$ cat src/rtl/antares_wb_stage.sv
// rtl/antares_wb_stage.sv - MEM/WB pipeline register and write-back data selection
module antares_wb_stage #(
  parameter bit BIG_ENDIAN = 1'b1
) (
  input  logic        clk,
  input  logic        rst,
  input  logic [4:0]  mem_gpr_wa,
  input  logic        mem_gpr_we,
  input  logic [31:0] mem_alu_result,
  input  logic        mem_mem_to_gpr,
  input  logic        mem_mem_byte,
  input  logic        mem_mem_halfword,
  input  logic        mem_mem_sign_ext,
  input  logic        mem_stall,
  input  logic        wb_stall,
  input  logic        wb_flush,
  input  logic [31:0] dmem_read_data,
  output logic [4:0]  gpr_wa,
  output logic [31:0] gpr_wd,
  output logic        gpr_we
);

  logic [4:0]  wa_q, wa_d;
  logic        we_q, we_d;
  logic [31:0] result_q, result_d;
  logic        mem_to_gpr_q, mem_to_gpr_d;
  logic        byte_q, byte_d;
  logic        half_q, half_d;
  logic        sign_ext_q, sign_ext_d;

  always_comb begin
    wa_d         = wa_q;
    we_d         = we_q;
    result_d     = result_q;
    mem_to_gpr_d = mem_to_gpr_q;
    byte_d       = byte_q;
    half_d       = half_q;
    sign_ext_d   = sign_ext_q;
    if (wb_stall) begin
      // hold everything; a concurrent flush is dropped and re-issued upstream
    end else if (wb_flush || mem_stall) begin
      wa_d         = 5'd0;
      we_d         = 1'b0;
      result_d     = 32'd0;
      mem_to_gpr_d = 1'b0;
      byte_d       = 1'b0;
      half_d       = 1'b0;
      sign_ext_d   = 1'b0;
    end else begin
      wa_d         = mem_gpr_wa;
      we_d         = mem_gpr_we;
      result_d     = mem_alu_result;
      mem_to_gpr_d = mem_mem_to_gpr;
      byte_d       = mem_mem_byte;
      half_d       = mem_mem_halfword;
      sign_ext_d   = mem_mem_sign_ext;
    end
  end

  always_ff @(posedge clk or posedge rst) begin
    if (rst) begin
      wa_q         <= 5'd0;
      we_q         <= 1'b0;
      result_q     <= 32'd0;
      mem_to_gpr_q <= 1'b0;
      byte_q       <= 1'b0;
      half_q       <= 1'b0;
      sign_ext_q   <= 1'b0;
    end else begin
      wa_q         <= wa_d;
      we_q         <= we_d;
      result_q     <= result_d;
      mem_to_gpr_q <= mem_to_gpr_d;
      byte_q       <= byte_d;
      half_q       <= half_d;
      sign_ext_q   <= sign_ext_d;
    end
  end

  logic [1:0]  off;
  logic [1:0]  byte_idx;
  logic        half_upper;
  logic [7:0]  byte_lane;
  logic [15:0] half_lane;
  logic [31:0] load_val;

  assign off = result_q[1:0];
  // byte_idx counts lanes from bit 0 regardless of endianness
  assign byte_idx   = BIG_ENDIAN ? ~off : off;
  assign half_upper = BIG_ENDIAN ? ~off[1] : off[1];

  always_comb begin
    byte_lane = 8'd0;
    case (byte_idx)
      2'd0: byte_lane = dmem_read_data[7:0];
      2'd1: byte_lane = dmem_read_data[15:8];
      2'd2: byte_lane = dmem_read_data[23:16];
      2'd3: byte_lane = dmem_read_data[31:24];
      default: byte_lane = 8'd0;
    endcase
    half_lane = half_upper ? dmem_read_data[31:16] : dmem_read_data[15:0];
    load_val  = dmem_read_data;
    if (byte_q) begin
      load_val = {{24{sign_ext_q & byte_lane[7]}}, byte_lane};
    end else if (half_q) begin
      load_val = {{16{sign_ext_q & half_lane[15]}}, half_lane};
    end
  end

  assign gpr_wa = wa_q;
  assign gpr_wd = mem_to_gpr_q ? load_val : result_q;
  assign gpr_we = we_q & ~wb_stall & (wa_q != 5'd0);

endmodule

$ cat config.mk
export PLATFORM = asap7
export DESIGN_NAME = antares_wb_stage
export DESIGN_NICKNAME = d
export VERILOG_FILES = /design/src/rtl/antares_wb_stage.sv
export SDC_FILE = /design/constraint.sdc
export NUM_CORES = 1
export LEC_CHECK = 0
export ABC_AREA = 0
export BUFFER_PORTS_ARGS = -buffer_cell BUFx3_ASAP7_75t_R
export CAP_MARGIN = 20
export CORE_ASPECT_RATIO = 1.4
export CORE_MARGIN = 1
export CORE_UTILIZATION = 40
export CORNER = WC
export CTS_CLUSTER_DIAMETER = 8
export DETAILED_ROUTE_END_ITERATION = 10
export PLACE_DENSITY = 0.66
export SLEW_MARGIN = 10
export SYNTH_ARGS = -nofsm -noshare
export SYNTH_HDL_FRONTEND = slang
export SYNTH_SLANG_ARGS = --single-unit
$ cat constraint.sdc
# times in ps, capacitances in fF
create_clock -name clk -period 600 [get_ports clk]
set_clock_uncertainty 5 [all_clocks]
set_input_delay 60 -clock clk [delete_from_list [all_inputs] [get_ports clk]]
set_output_delay 60 -clock clk [all_outputs]
set_load 10 [all_outputs]
Word-level counts from Yosys, hierarchy flattened
Cells that the tools add are included.

Reduce and logical (&&, ||, !) cells: 3. Equality and inequality tests: 3. Bitwise gates (word level): 6. Multiplexer cells: 12.

Operator list (number): $mux 32 (4); $pmux 8 s4 (1); $mux 16 (1); $mux 1 (5); $mux 5 (1); $reduce_bool 5->1 (1); $and 1x1->1 (4); $eq 2x2->1 const B (2); $eq 2x1->1 const B (1); $logic_not 2->1 (1); $not 2->2 (1); $logic_or 1x1->1 (1); $not 1->1 (1).

Word-level logic and storage cells: 31. Input port bits: 79. Register bits: 42. Output and inout bits: 38.

Logic depth before layout (Yosys ltp)
Gate-level depths: netlist (run 1).

Depth in word-level cells: 6. Gate-level depth with buffers: 8. Depth with buffers taken out: 5.

Worst setup path after synthesis (run 1)
Ideal clock, no wire load.

Kind: register to output. Start: register result_q[1]. End: output gpr_wd[21]. Stages on the path, launching flop included: 9. Setup slack: 127.3 ps. Data required time: 535.0 ps. Path buffers: 3. Arrival time: 407.7 ps. Cells stage by stage: DFFASRHQNx1 BUFx6f INVx2 AO21x1 AND3x1 BUFx3 BUFx4f OAI21x1 AOI22x1.

Cells in the longest elaborated chain, start to end: 6. Elaborated cells on any way between the ends: 12. Those cells by class: eq/ne: 3; mux: 5; bitwise: 3; reduce/logical: 1.

RTL lines: from (decl) (line 25) `logic [31:0] result_q, result_d;`; from (signal assigned) (line 72) `result_q <= result_d;`; $not 2->2 (line 89) `assign byte_idx = BIG_ENDIAN ? ~off : off;`; $eq 2x2->1 (tied with other cells) (line 94) `case (byte_idx)`; $pmux 8 s4 (line 94); $and 1x1->1 (line 104) `load_val = {{24{sign_ext_q & byte_lane[7]}}, byte_lane};`; $mux 32 (*) (line 103) `if (byte_q) begin`; $mux 32 (*) (line 111) `assign gpr_wd = mem_to_gpr_q ? load_val : result_q;`; to (decl) (line 19) `output logic [31:0] gpr_wd,`.

Every way passes the cells marked *; elsewhere a longest branch is shown, timed or not.

Worst setup path after layout (run 1)
Ends and elaborated chain as after synthesis.

==> results of run 1 <==
worst max-delay path, delay by kind of cell, from the launching register on:
kind / cells / cell delay, ps
and+or+nand+nor: 2 / 70
buffers and inverters: 2 / 93
DFF: 1 / 115
AOI/OAI and AO/OA: 3 / 155
synth_stat cells, drive strengths merged:
library cell	count
AO22	42
OA211	15
TIEHI	1
OR2	2
NAND2	22
AND5	1
OR3	8
AO32	1
AO221	1
NOR3	1
OA22	2
AO21	18
OA21	8
AND2	21
OAI22	7
DFFASRHQN	42
BUF	30
INV	58
NOR2	3
OAI21	22
AOI22	22
AND3	10
power breakdown:
group / internal (µW) / total, µW / switching [µW]
Sequential: 45.5 / 48.2 / 2.68
Clock: 18.8 / 42.3 / 23.5
Combinational: 32.8 / 81.2 / 47.8
Total: 97.1 / 172 / 74.0
worst paths after layout:
| path | cells after the start | to |
|---|---|---|
| max in group asynchronous | 3 | result_q[30]$_DFFE_PP0N_ |
| max reg2reg | 3 | byte_q$_DFFE_PP0N_ |
| min reg2reg | 2 | result_q[7]$_DFFE_PP0N_ |
| min in group clk | 3 | result_q[22]$_DFFE_PP0N_ |
| min | 2 | byte_q$_DFFE_PP0N_ |
| max | 7 | gpr_wd[21] |
sequential cells by signal (all words and copies together), names as in the netlist:
signal and flops:
result_q 32, byte_q 1, half_q 1, mem_to_gpr_q 1, gpr_wa 5, we_q 1
sign_ext_q 1
timing repair:
action,CTS,global route
cloned,1,1
setup endpoints to repair,31,22
endpoints found under the hold margin,42,0
hold buffers,42,0
setup buffers,0,2
resized for setup,4,4
layout make-up:
cell class	instances	share of cell area (%)
well taps	90	4.26
flip-flops and latches	42	25.8
inverters	58	4.19
multi-input cells	208	38.1
clock inverters	2	0.307
tie cells	42	2.98
clock buffers	6	1.16
repair buffers	170	23.2
through the flow:
stage | worst slack (ps) | util, % | power, µW | area, µm² | hold slack [ps]
after floorplan | 127 | - | 105 | 46.2 | 65.0
after global placement | 47.5 | 53.0 | 126 | 57.0 | 88.3
after detailed placement | 42.8 | 53.0 | 126 | 57.0 | 88.8
after CTS | 3.47 | 56.9 | 172 | 61.2 | 8.22
after global routing | 0.0827 | 57.3 | 177 | 61.6 | 8.54
final | 14.4 | 57.3 | 172 | 61.6 | 7.10
cell families (layout without fill, tap and decap cells):
group | count (synthesis) | after routing | synth area share [%]
simple gates | 68 | 70 | 13.8
buf+inv | 88 | 236 | 12.0
compound gates | 138 | 138 | 38.3
other cells | 1 | 42 | 0.0985
flops | 42 | 42 | 35.9
layer usage:
metal | part of all wire (%) | up-vias
M1 | - | 1513
M2 | 36 | 2168
M3 | 49 | 227
M4 | 8.3 | 78
M5 | 6.7 | 0
M6 | 0 | 0
M7 | 0 | -
==> key figures, run 1 <==
Yosys
  – Synth area leaders: DFFASRHQNx1 (36%), AO22x1 (12%), AOI22x1 (7.2%)
  – Synthesized netlist cell count: between 300 and 400
  – Yosys top cell area share: between 30% and 40%
  – Yosys top cell by area: DFFASRHQNx1
  – Register area share after synthesis: 35.9%
  – Cell Area, Synth: about 44 µm²
  – Register bit total from synthesis: between 40 and 50
  – Distinct cells, synth: 28
  – Synth Warn #: 1
  – Mean Syn Cell Area: approximately 0.13 µm²

Cells and area
  – # nets final: about 610
  – Fillers: roughly 630
  – N_diodes: 0
  – Multi-input gate area: approximately 23 µm²
  – Most frequent cells in the layout: BUFx3 (119), INVx1 (55), BUFx2 (48)
  – Share of layout cells above drive strength 1: 44.3%
  – Register area: about 16 µm²
  – Most common cell after layout, fill and taps aside: BUFx3
  – Area Growth Syn to Fin: 38.9%
  – Fin cells: between 600 and 700

Critical path
  – CP endpoint kind: primary output
  – Worst path arrival time: roughly 520 ps
  – CP max stage cell: DFFASRHQNx1
  – R2R Path Start: byte_q$_DFFE_PP0N_
  – Max FO, Critical Path: 4
  – CP Launch Type: flop
  – Slowest stage delay, CP: 115 ps
  – Crit path from: result_q[1]$_DFFE_PP0N_
  – Critical path cell sequence: OR2x2 > OA211x2 > AO32x2 > NOR2x2 > BUFx3 > AOI22x1 > BUFx3
  – CP dominant cell by count: BUFx3
  – R2r setup slk: 261 ps
  – Critical path data required time: 535 ps
  – Crit path kind: reg2out

Run status
  – Status: finished, final reports clean

Hold path
  – Worst hold path class: in2async

Clock network
  – Total CTS buffers: 5
  – CTS tree: done
  – Root Driver: BUFx4
  – Clk slew on worst S/H paths: around 45 ps
  – Sink Count: between 40 and 50
  – Clock latency on the worst-skew pair: approximately 86 ps
  – Max clock buf depth: 2
  – H-Tree Level Count: 2

Floorplan
  – Core box area: about 110 µm²
  – Die width: roughly 11 µm
  – Row count: 45
  – Total Die Area: ~160 µm²
  – Io pins: between 100 and 150
  – Initial core utilization: between 40% and 50%
  – Die height: between 10 and 15 µm

STA
  – Worst-Margin Slew: around 180 ps
  – Slew HR: 42.3%
  – Final worst-path cycle share: a little over nine tenths
  – Post-route minimum period: ~590 ps
  – Unrepaired setup endpoints after global routing: no
  – Fin. max-slew vios: 0
  – Final Hold Viols: 0
  – Fmax: approximately 1.7 GHz
  – Setup TNS: 0 ps
  – Endpoints failing setup: 0

Placed design
  – Placed cells: 564
  – RePlAce Congestion: slightly below 0.6
  – Buffers on Ports: 116
  – Dpl hpwl: a little under 900 µm

Routing
  – Final wirelength: 1220 µm
  – # DRC: 0
  – First-pass DRT Iterations: 4
  – Post-DR vias/cell: approximately 6.4
  – Avg WL per Cell: 1.97 µm
  – Vias: between 3000 and 4000
  – Antenna viol nets, final: 0
  – Detailed Route Iter0 Violations: 83
  – M2 wire length: 432 µm
  – M3 WL: ~600 µm
  – WL M4: a little over 100 µm

Global route
  – M2 Usage GRT: roughly 20%
  – Largest net degree at the start of global routing: 45
  – GRT Total Usage: 9.26%
  – Total global routing overflow: 0
  – First-pass GRT wire length: 1860 µm
  – Busiest grt layer: M2
  – Vias in the first global route: between 3000 and 4000
  – M4 usage: 2.92%
  – M3 Use GR: between 10% and 20%

Job
  – Max-cap viol count: 0

Power and ir drop
  – Leakage: 0.691 µW
  – IR drop worst, VDD: approximately 0.0015 V
  – Cell Pwr Density: ~2800 nW/µm²
Note: power is estimated with default switching activity, not from simulation.
==> run 2, diff against run 1 <==
--- a/config.mk
+++ b/config.mk
@@ -8,7 +8,6 @@
 export ABC_AREA = 0
 export BUFFER_PORTS_ARGS = -buffer_cell BUFx3_ASAP7_75t_R
 export CAP_MARGIN = 20
-export CORE_ASPECT_RATIO = 1.4
 export CORE_MARGIN = 1
 export CORE_UTILIZATION = 40
 export CORNER = WC
==> run 2 against run 1 <==
Against the previous run:
- critical path depth is the same
- via count shrank 0.65%
- power shrank 4.0%
- routed wire length shrank 4.1%
- core utilization grew 0.10 points
- register-to-register slack gained 22 ps
- sequential share of layout area is essentially flat
- fmax grew 0.17%
==> key figures, run 2 (synthesis results as in run 1) <==
Routing
  – # DRC: 0 (unchanged)
  – Antenna viol nets, final: 0 (unchanged)
  – Final wirelength: 1170 µm (-4.1%)
  – First-pass DRT Iterations: 4 (unchanged)
  – Avg WL per Cell: 1.92 µm (-2.4%)
  – Detailed Route Iter0 Violations: 83 (unchanged)
  – Post-DR vias/cell: 6.52 (+1.1%)
  – Vias: 3960 (-0.65%)

Global route
  – First-pass GRT wire length: 1830 µm (-1.6%)
  – Total global routing overflow: 0 (unchanged)
  – Vias in the first global route: 3813 (+1.4%)
  – Largest net degree at the start of global routing: 45 (unchanged)
  – GRT Total Usage: 9.21% (-0.058 points)

Hold path
  – WHS Endpoint: result_q[11]$_DFFE_PP0N_
  – Worst hold path class: in2reg
  – HP Start: mem_alu_result[11]
  – WHS Path Cells: 3

Critical path
  – R2R Path Start: mem_to_gpr_q$_DFFE_PP0N_
  – CP Launch Type: flop
  – CP endpoint kind: primary output
  – Reg-to-Reg End: mem_to_gpr_q$_DFFE_PP0N_
  – Critical path data required time: 535 ps (about the same)
  – Max FO, Critical Path: 7 (+3)
  – Worst path arrival time: 520 ps (about the same)
  – R2r setup slk: 283 ps (+22 ps)
  – Crit path from: result_q[1]$_DFFE_PP0N_
  – FF-to-FF path depth: 2 (-1)
  – Crit path kind: reg2out

STA
  – Fmax: 1.71 GHz (+0.17%)
  – Fin. max-slew vios: 0 (unchanged)
  – Post-route minimum period: 585 ps (-1.01 ps)
  – Setup TNS: 0 ps (unchanged)
  – Final worst-path cycle share: 97.4% (-0.17 points)
  – Endpoints failing setup: 0 (unchanged)
  – Unrepaired setup endpoints after global routing: yes
  – Worst-Margin Slew: 170 ps (-14.5 ps)
  – Slew HR: 46.8% (+4.5 points)
  – Final Hold Viols: 0 (unchanged)

Floorplan
  – Total Die Area: 157 µm² (-0.36%)
  – Core box area: 107 µm² (-0.11%)
  – Io pins: 117 (unchanged)
  – Row count: 38 (-16%)
  – Die height: 12.5 µm (-13%)
  – Die width: 12.5 µm (+15%)
  – Initial core utilization: 41.3% (+0.045 points)

Placed design
  – RePlAce Congestion: 0.578 (about the same)
  – Placed inst area: 56.8 µm² (-0.41%)
  – Placed cells: 552 (-2.1%)
  – Buffers on Ports: 116 (unchanged)
  – Dpl hpwl: 895 µm (+0.91%)

Cells and area
  – Most common cell after layout, fill and taps aside: BUFx3
  – Max FFs per register: 32 (unchanged)
  – Area Growth Syn to Fin: 38.9% (about the same)
  – # nets final: 609 (+0.50%)
  – Fin cells: 607 (-1.8%)
  – Share of layout cells above drive strength 1: 44.4% (+0.13 points)
  – Fin area: 61.7 µm² (about the same)
  – Post-layout util: 57.4% (+0.10 points)
  – Most frequent cells in the layout: BUFx3 (105), BUFx2 (58), INVx1 (55)
  – N_diodes: 0 (unchanged)
  – Largest reg by FF count: result_q

Clock network
  – H-Tree Level Count: 2 (unchanged)
  – Clk slew on worst S/H paths: 64 ps (+19 ps)
  – Root Driver: BUFx2
  – Max clock buf depth: 2 (unchanged)
  – Total CTS buffers: 5 (unchanged)
  – Sink Count: 42 (unchanged)
  – Clock latency on the worst-skew pair: 81 ps (-5 ps)
  – CTS tree: done

Power and ir drop
  – Cell Pwr Density: 2670 nW/µm² (-4.0%)
  – Leakage: 0.709 µW (+2.5%)
  – IR drop worst, VDD: 0.000963 V (-37%)

Job
  – Max-cap viol count: 0 (unchanged)

Run status
  – Status: finished, final reports clean
## run 2: changes by cell type in the layout (fill, tap and decap cells not counted), moves of 5 or more
cell,previous run,this run
BUFx2,48,58
BUFx4,6,1
BUFx4f,0,5
BUFx3,119,105
BUFx6f,2,9
## run 2: area by class of cell
class	instances	area (µm²)
timing repair buffer	175	15.3
clock buffer	6	0.539
fill	606	45.8
multi-input combinational	206	23.2
clock inverter	2	0.146
sequential	42	15.9
inverter	58	2.58
tap	76	2.22
tie	42	1.84
## run 2: what timing repair did
| item | in CTS | in global routing |
|---|---|---|
| endpoints found under the setup margin | 29 | 26 |
| gates cloned | 0 | 0 |
| gates resized for setup | 5 | 22 |
| hold endpoints to repair | 56 | 0 |
| setup buffers | 2 | 2 |
| hold buffers | 43 | 0 |
## run 2: per-layer routing
metal / wire length (µm) / GRT usage, % / up-vias
M7: 0 / 0 / -
M6: 0 / 0 / 0
M5: 63 / 3.02 / 0
M4: 128 / 3.65 / 61
M3: 520 / 17.2 / 275
M2: 454 / 21.5 / 2107
M1: - / - / 1517
## run 2: stage by stage
step	setup slack, ps	power, µW	hold WS (ps)
after floorplan	127	105	65.0
after global placement	42.2	126	88.2
after detailed placement	34.9	126	88.7
after CTS	0.483	164	10.0
after global routing	-6.88	171	5.72
final	15.4	165	12.9
## run 2: worst max-delay path: stages, from the launching register on
cell and delay, ps:
DFFASRHQNx1 126, OR2x2 46, OA211x2 57, AO32x1 59, NOR2x2 29, BUFx5 50, AOI22x1 23, BUFx4f 46
## run 2: worst max-delay path by stage
stage	slack, ps	end	cells past startpoint
floorplan	127	gpr_wd[21]	8
global placement	42	gpr_wd[7]	6
detailed placement	35	gpr_wd[7]	6
CTS	0.5	gpr_wd[25]	7
global route	-7	gpr_wd[7]	6
finish	15	gpr_wd[30]	7
## run 2: report_power, final
part / leakage, µW / switching [µW] / total [µW] / internal [µW]
logic: 0.616 / 47.8 / 82.9 / 34.5
registers: 0.0825 / 2.78 / 48.3 / 45.4
clock network: 0.0101 / 21.5 / 33.8 / 12.3
total: 0.709 / 72.1 / 165 / 92.2
==> run 3, diff against run 2 <==
--- a/config.mk
+++ b/config.mk
@@ -6,7 +6,7 @@
 export NUM_CORES = 1
 export LEC_CHECK = 0
 export ABC_AREA = 0
-export BUFFER_PORTS_ARGS = -buffer_cell BUFx3_ASAP7_75t_R
+export BUFFER_PORTS_ARGS = -buffer_cell BUFx2_ASAP7_75t_R
 export CAP_MARGIN = 20
 export CORE_MARGIN = 1
 export CORE_UTILIZATION = 40
==> run 3 against run 2 <==
Against the previous run:
- die area unchanged
- register-to-register slack worse by 51 ps
- via count up 3.0%
- combinational power down 0.8%
- non-clock buffer count up 1
- power up 3.4%
- hold slack worse by 2.8 ps
- clock power up 18%
- count of clock-buffer cells in the layout up 1
- largest cell class unchanged
==> key figures, run 3 (synthesis results as in run 1) <==
Cells and area
  – Most common cell after layout, fill and taps aside: BUFx2
  – Largest reg by FF count: result_q
  – Most frequent cells in the layout: BUFx2 (150), INVx1 (55), AO22x1 (42), DFFASRHQNx1 (42), TIEHIx1 (42)
  – Max FFs per register: 32 (unchanged)
  – # nets final: 612 (+0.49%)
  – Post-layout util: 57.2% (-0.19 points)
  – Area Growth Syn to Fin: 38.5%
  – Fin area: 61.5 µm² (-0.33%)
  – N_diodes: 0 (unchanged)
  – Share of layout cells above drive strength 1: 44.9% (+0.50 points)

Critical path
  – Critical path data required time: 535 ps (about the same)
  – Worst path arrival time: 529 ps (+10 ps)
  – CP endpoint kind: primary output
  – CP max stage cell: DFFASRHQNx1
  – Max FO, Critical Path: 5 (-2)
  – CP dominant cell by count: BUFx6f
  – Worst path bufs/invs: 2 (unchanged)
  – CP Launch Type: flop
  – Crit path kind: reg2out
  – R2r setup slk: 233 ps (-51 ps)
  – Critical path cell sequence: OR2x2 > OA211x2 > AO32x2 > NOR2x2 > BUFx6f > AOI22x1 > BUFx6f
  – CP delay by family, top: compound AO/OA/AOI/OAI gates
  – Slowest stage delay, CP: 126 ps (about the same)

STA
  – Worst-Margin Slew: 181 ps (+10.4 ps)
  – Final worst-path cycle share: 99.1% (+1.6 points)
  – Fmax: 1.68 GHz (-1.6%)
  – Endpoints failing setup: 0 (unchanged)
  – Post-route minimum period: 594 ps (+9.77 ps)
  – Unrepaired setup endpoints after global routing: yes
  – Fin. max-slew vios: 0 (unchanged)
  – Setup TNS: 0 ps (unchanged)
  – Final Hold Viols: 0 (unchanged)
  – Slew HR: 43.6% (-3.3 points)

Placed design
  – RePlAce Congestion: 0.584 (+1.1%)
  – Dpl hpwl: 902 µm (+0.70%)
  – Placed inst area: 54.9 µm² (-3.3%)
  – Buffers on Ports: 116 (unchanged)

Floorplan
  – Io pins: 117 (unchanged)
  – Die height: 12.5 µm (unchanged)
  – Initial core utilization: 41.3% (unchanged)
  – Row count: 38 (unchanged)
  – Core box area: 107 µm² (unchanged)
  – Die width: 12.5 µm (unchanged)
  – Total Die Area: 157 µm² (unchanged)

Power and ir drop
  – Sw Share: 43.3% (-0.42 points)
  – Clock network fraction of design power: 23.3% (+2.8 points)
  – Leakage: 0.695 µW (-2.0%)
  – Cell Pwr Density: 2770 nW/µm² (+3.7%)
  – Comb pwr share: 48.2% (-2.1 points)
  – Sw power: 73.8 µW (+2.4%)
  – Sequential share of power: 28.4% (-0.9 points)
  – Internal power: 96.1 µW (+4.2%)
  – IR drop worst, VDD: 0.00100 V (+3.8%)

Routing
  – # DRC: 0 (unchanged)
  – Antenna viol nets, final: 0 (unchanged)
  – Avg WL per Cell: 2.01 µm (+4.5%)
  – Vias: 4079 (+3.0%)
  – Final wirelength: 1220 µm (+5.0%)
  – M2 wire length: 455 µm (+0.22%)
  – WL M4: 149 µm (+16%)
  – Post-DR vias/cell: 6.69 (+2.5%)
  – Detailed Route Iter0 Violations: 142 (+71%)
  – First-pass DRT Iterations: 4 (unchanged)
  – M3 WL: 552 µm (+6.2%)

Global route
  – First-pass GRT wire length: 1900 µm (+3.5%)
  – Vias in the first global route: 3921 (+2.8%)
  – GRT Total Usage: 9.70% (+0.49 points)
  – Total global routing overflow: 0 (unchanged)
  – Largest net degree at the start of global routing: 44 (-2.2%)

Clock network
  – Total CTS buffers: 5 (unchanged)
  – Root Driver: BUFx2
  – Sink Count: 42 (unchanged)
  – Max clock buf depth: 2 (unchanged)
  – H-Tree Level Count: 2 (unchanged)
  – Clock latency on the worst-skew pair: 85 ps (+4 ps)
  – CTS tree: done
  – Clk slew on worst S/H paths: 67 ps (+4 ps)

Job
  – Max-cap viol count: 0 (unchanged)

Run status
  – Status: finished, final reports clean

Hold path
  – Worst hold path class: in2reg
-- run 3: cell count changes in the layout (fill, tap and decap cells not counted), sizes merged --
cell and delta:
BUF +2, INV -1, NOR2 +2
-- run 3: final timing paths --
path | to | startpoint | cells past startpoint
min reg2reg | result_q[7]$_DFFE_PP0N_ | result_q[7]$_DFFE_PP0N_ | 2
max | gpr_wd[13] | result_q[1]$_DFFE_PP0N_ | 7
min in group asynchronous | result_q[0]$_DFFE_PP0N_ | rst | 3
max in group asynchronous | result_q[8]$_DFFE_PP0N_ | rst | 4
min | result_q[5]$_DFFE_PP0N_ | mem_alu_result[5] | 3
max reg2reg | mem_to_gpr_q$_DFFE_PP0N_ | mem_to_gpr_q$_DFFE_PP0N_ | 2
-- run 3: worst register-to-register path, stage delays in order (launching register included) --
cell and delay [ps]:
DFFASRHQNx1 158, INVx1 117, AO22x1 69
-- run 3: power groups by stage --
stage / clock network [µW] / registers (µW) / logic [µW]
2_1_floorplan: 0 / 49.2 / 55.8
3_3_place_gp: 0 / 49.6 / 71.4
3_5_place_dp: 0 / 49.7 / 71.6
4_1_cts: 40.6 / 48.5 / 78.2
5_1_grt: 42.2 / 48.8 / 85.7
6_report: 39.8 / 48.5 / 82.2
-- run 3: layer usage --
| layer | global-route usage, % | share of wire (%) | vias up |
|---|---|---|---|
| M7 | 0 | 0 | - |
| M2 | 22.0 | 37 | 2182 |
| M5 | 3.45 | 5.4 | 0 |
| M6 | 0 | 0 | 0 |
| M1 | - | - | 1525 |
| M3 | 18.4 | 45 | 312 |
| M4 | 3.85 | 12 | 60 |
-- run 3: timing repair --
item,in CTS,in global routing
cloned,2,0
resized for setup,30,48
hold endpoints to repair,42,4
pin swaps,0,3
endpoints found under the setup margin,31,32
hold buffers,42,1
setup buffers,6,0
-- run 3: layout make-up --
cell class / instances / area (µm²)
clock buffer: 7 / 0.744
clock inverter: 1 / 0.0875
fill: 596 / 46.0
inverter: 58 / 2.58
multi-input combinational: 208 / 23.5
sequential: 42 / 15.9
tap: 76 / 2.22
tie: 42 / 1.84
timing repair buffer: 176 / 14.6
-- run 3: per-stage QoR --
| step | total power (µW) | setup WS, ps | std cells | hold WS, ps |
|---|---|---|---|---|
| CTS | 167 | 0.734 | 609 | 0.364 |
| global route | 177 | -12.3 | 610 | 4.22 |
| floorplan | 105 | 127 | 378 | 65.0 |
| detailed placement | 121 | 22.5 | 551 | 90.7 |
| finish | 171 | 5.61 | 610 | 10.2 |
| global placement | 121 | 30.7 | 551 | 90.2 |
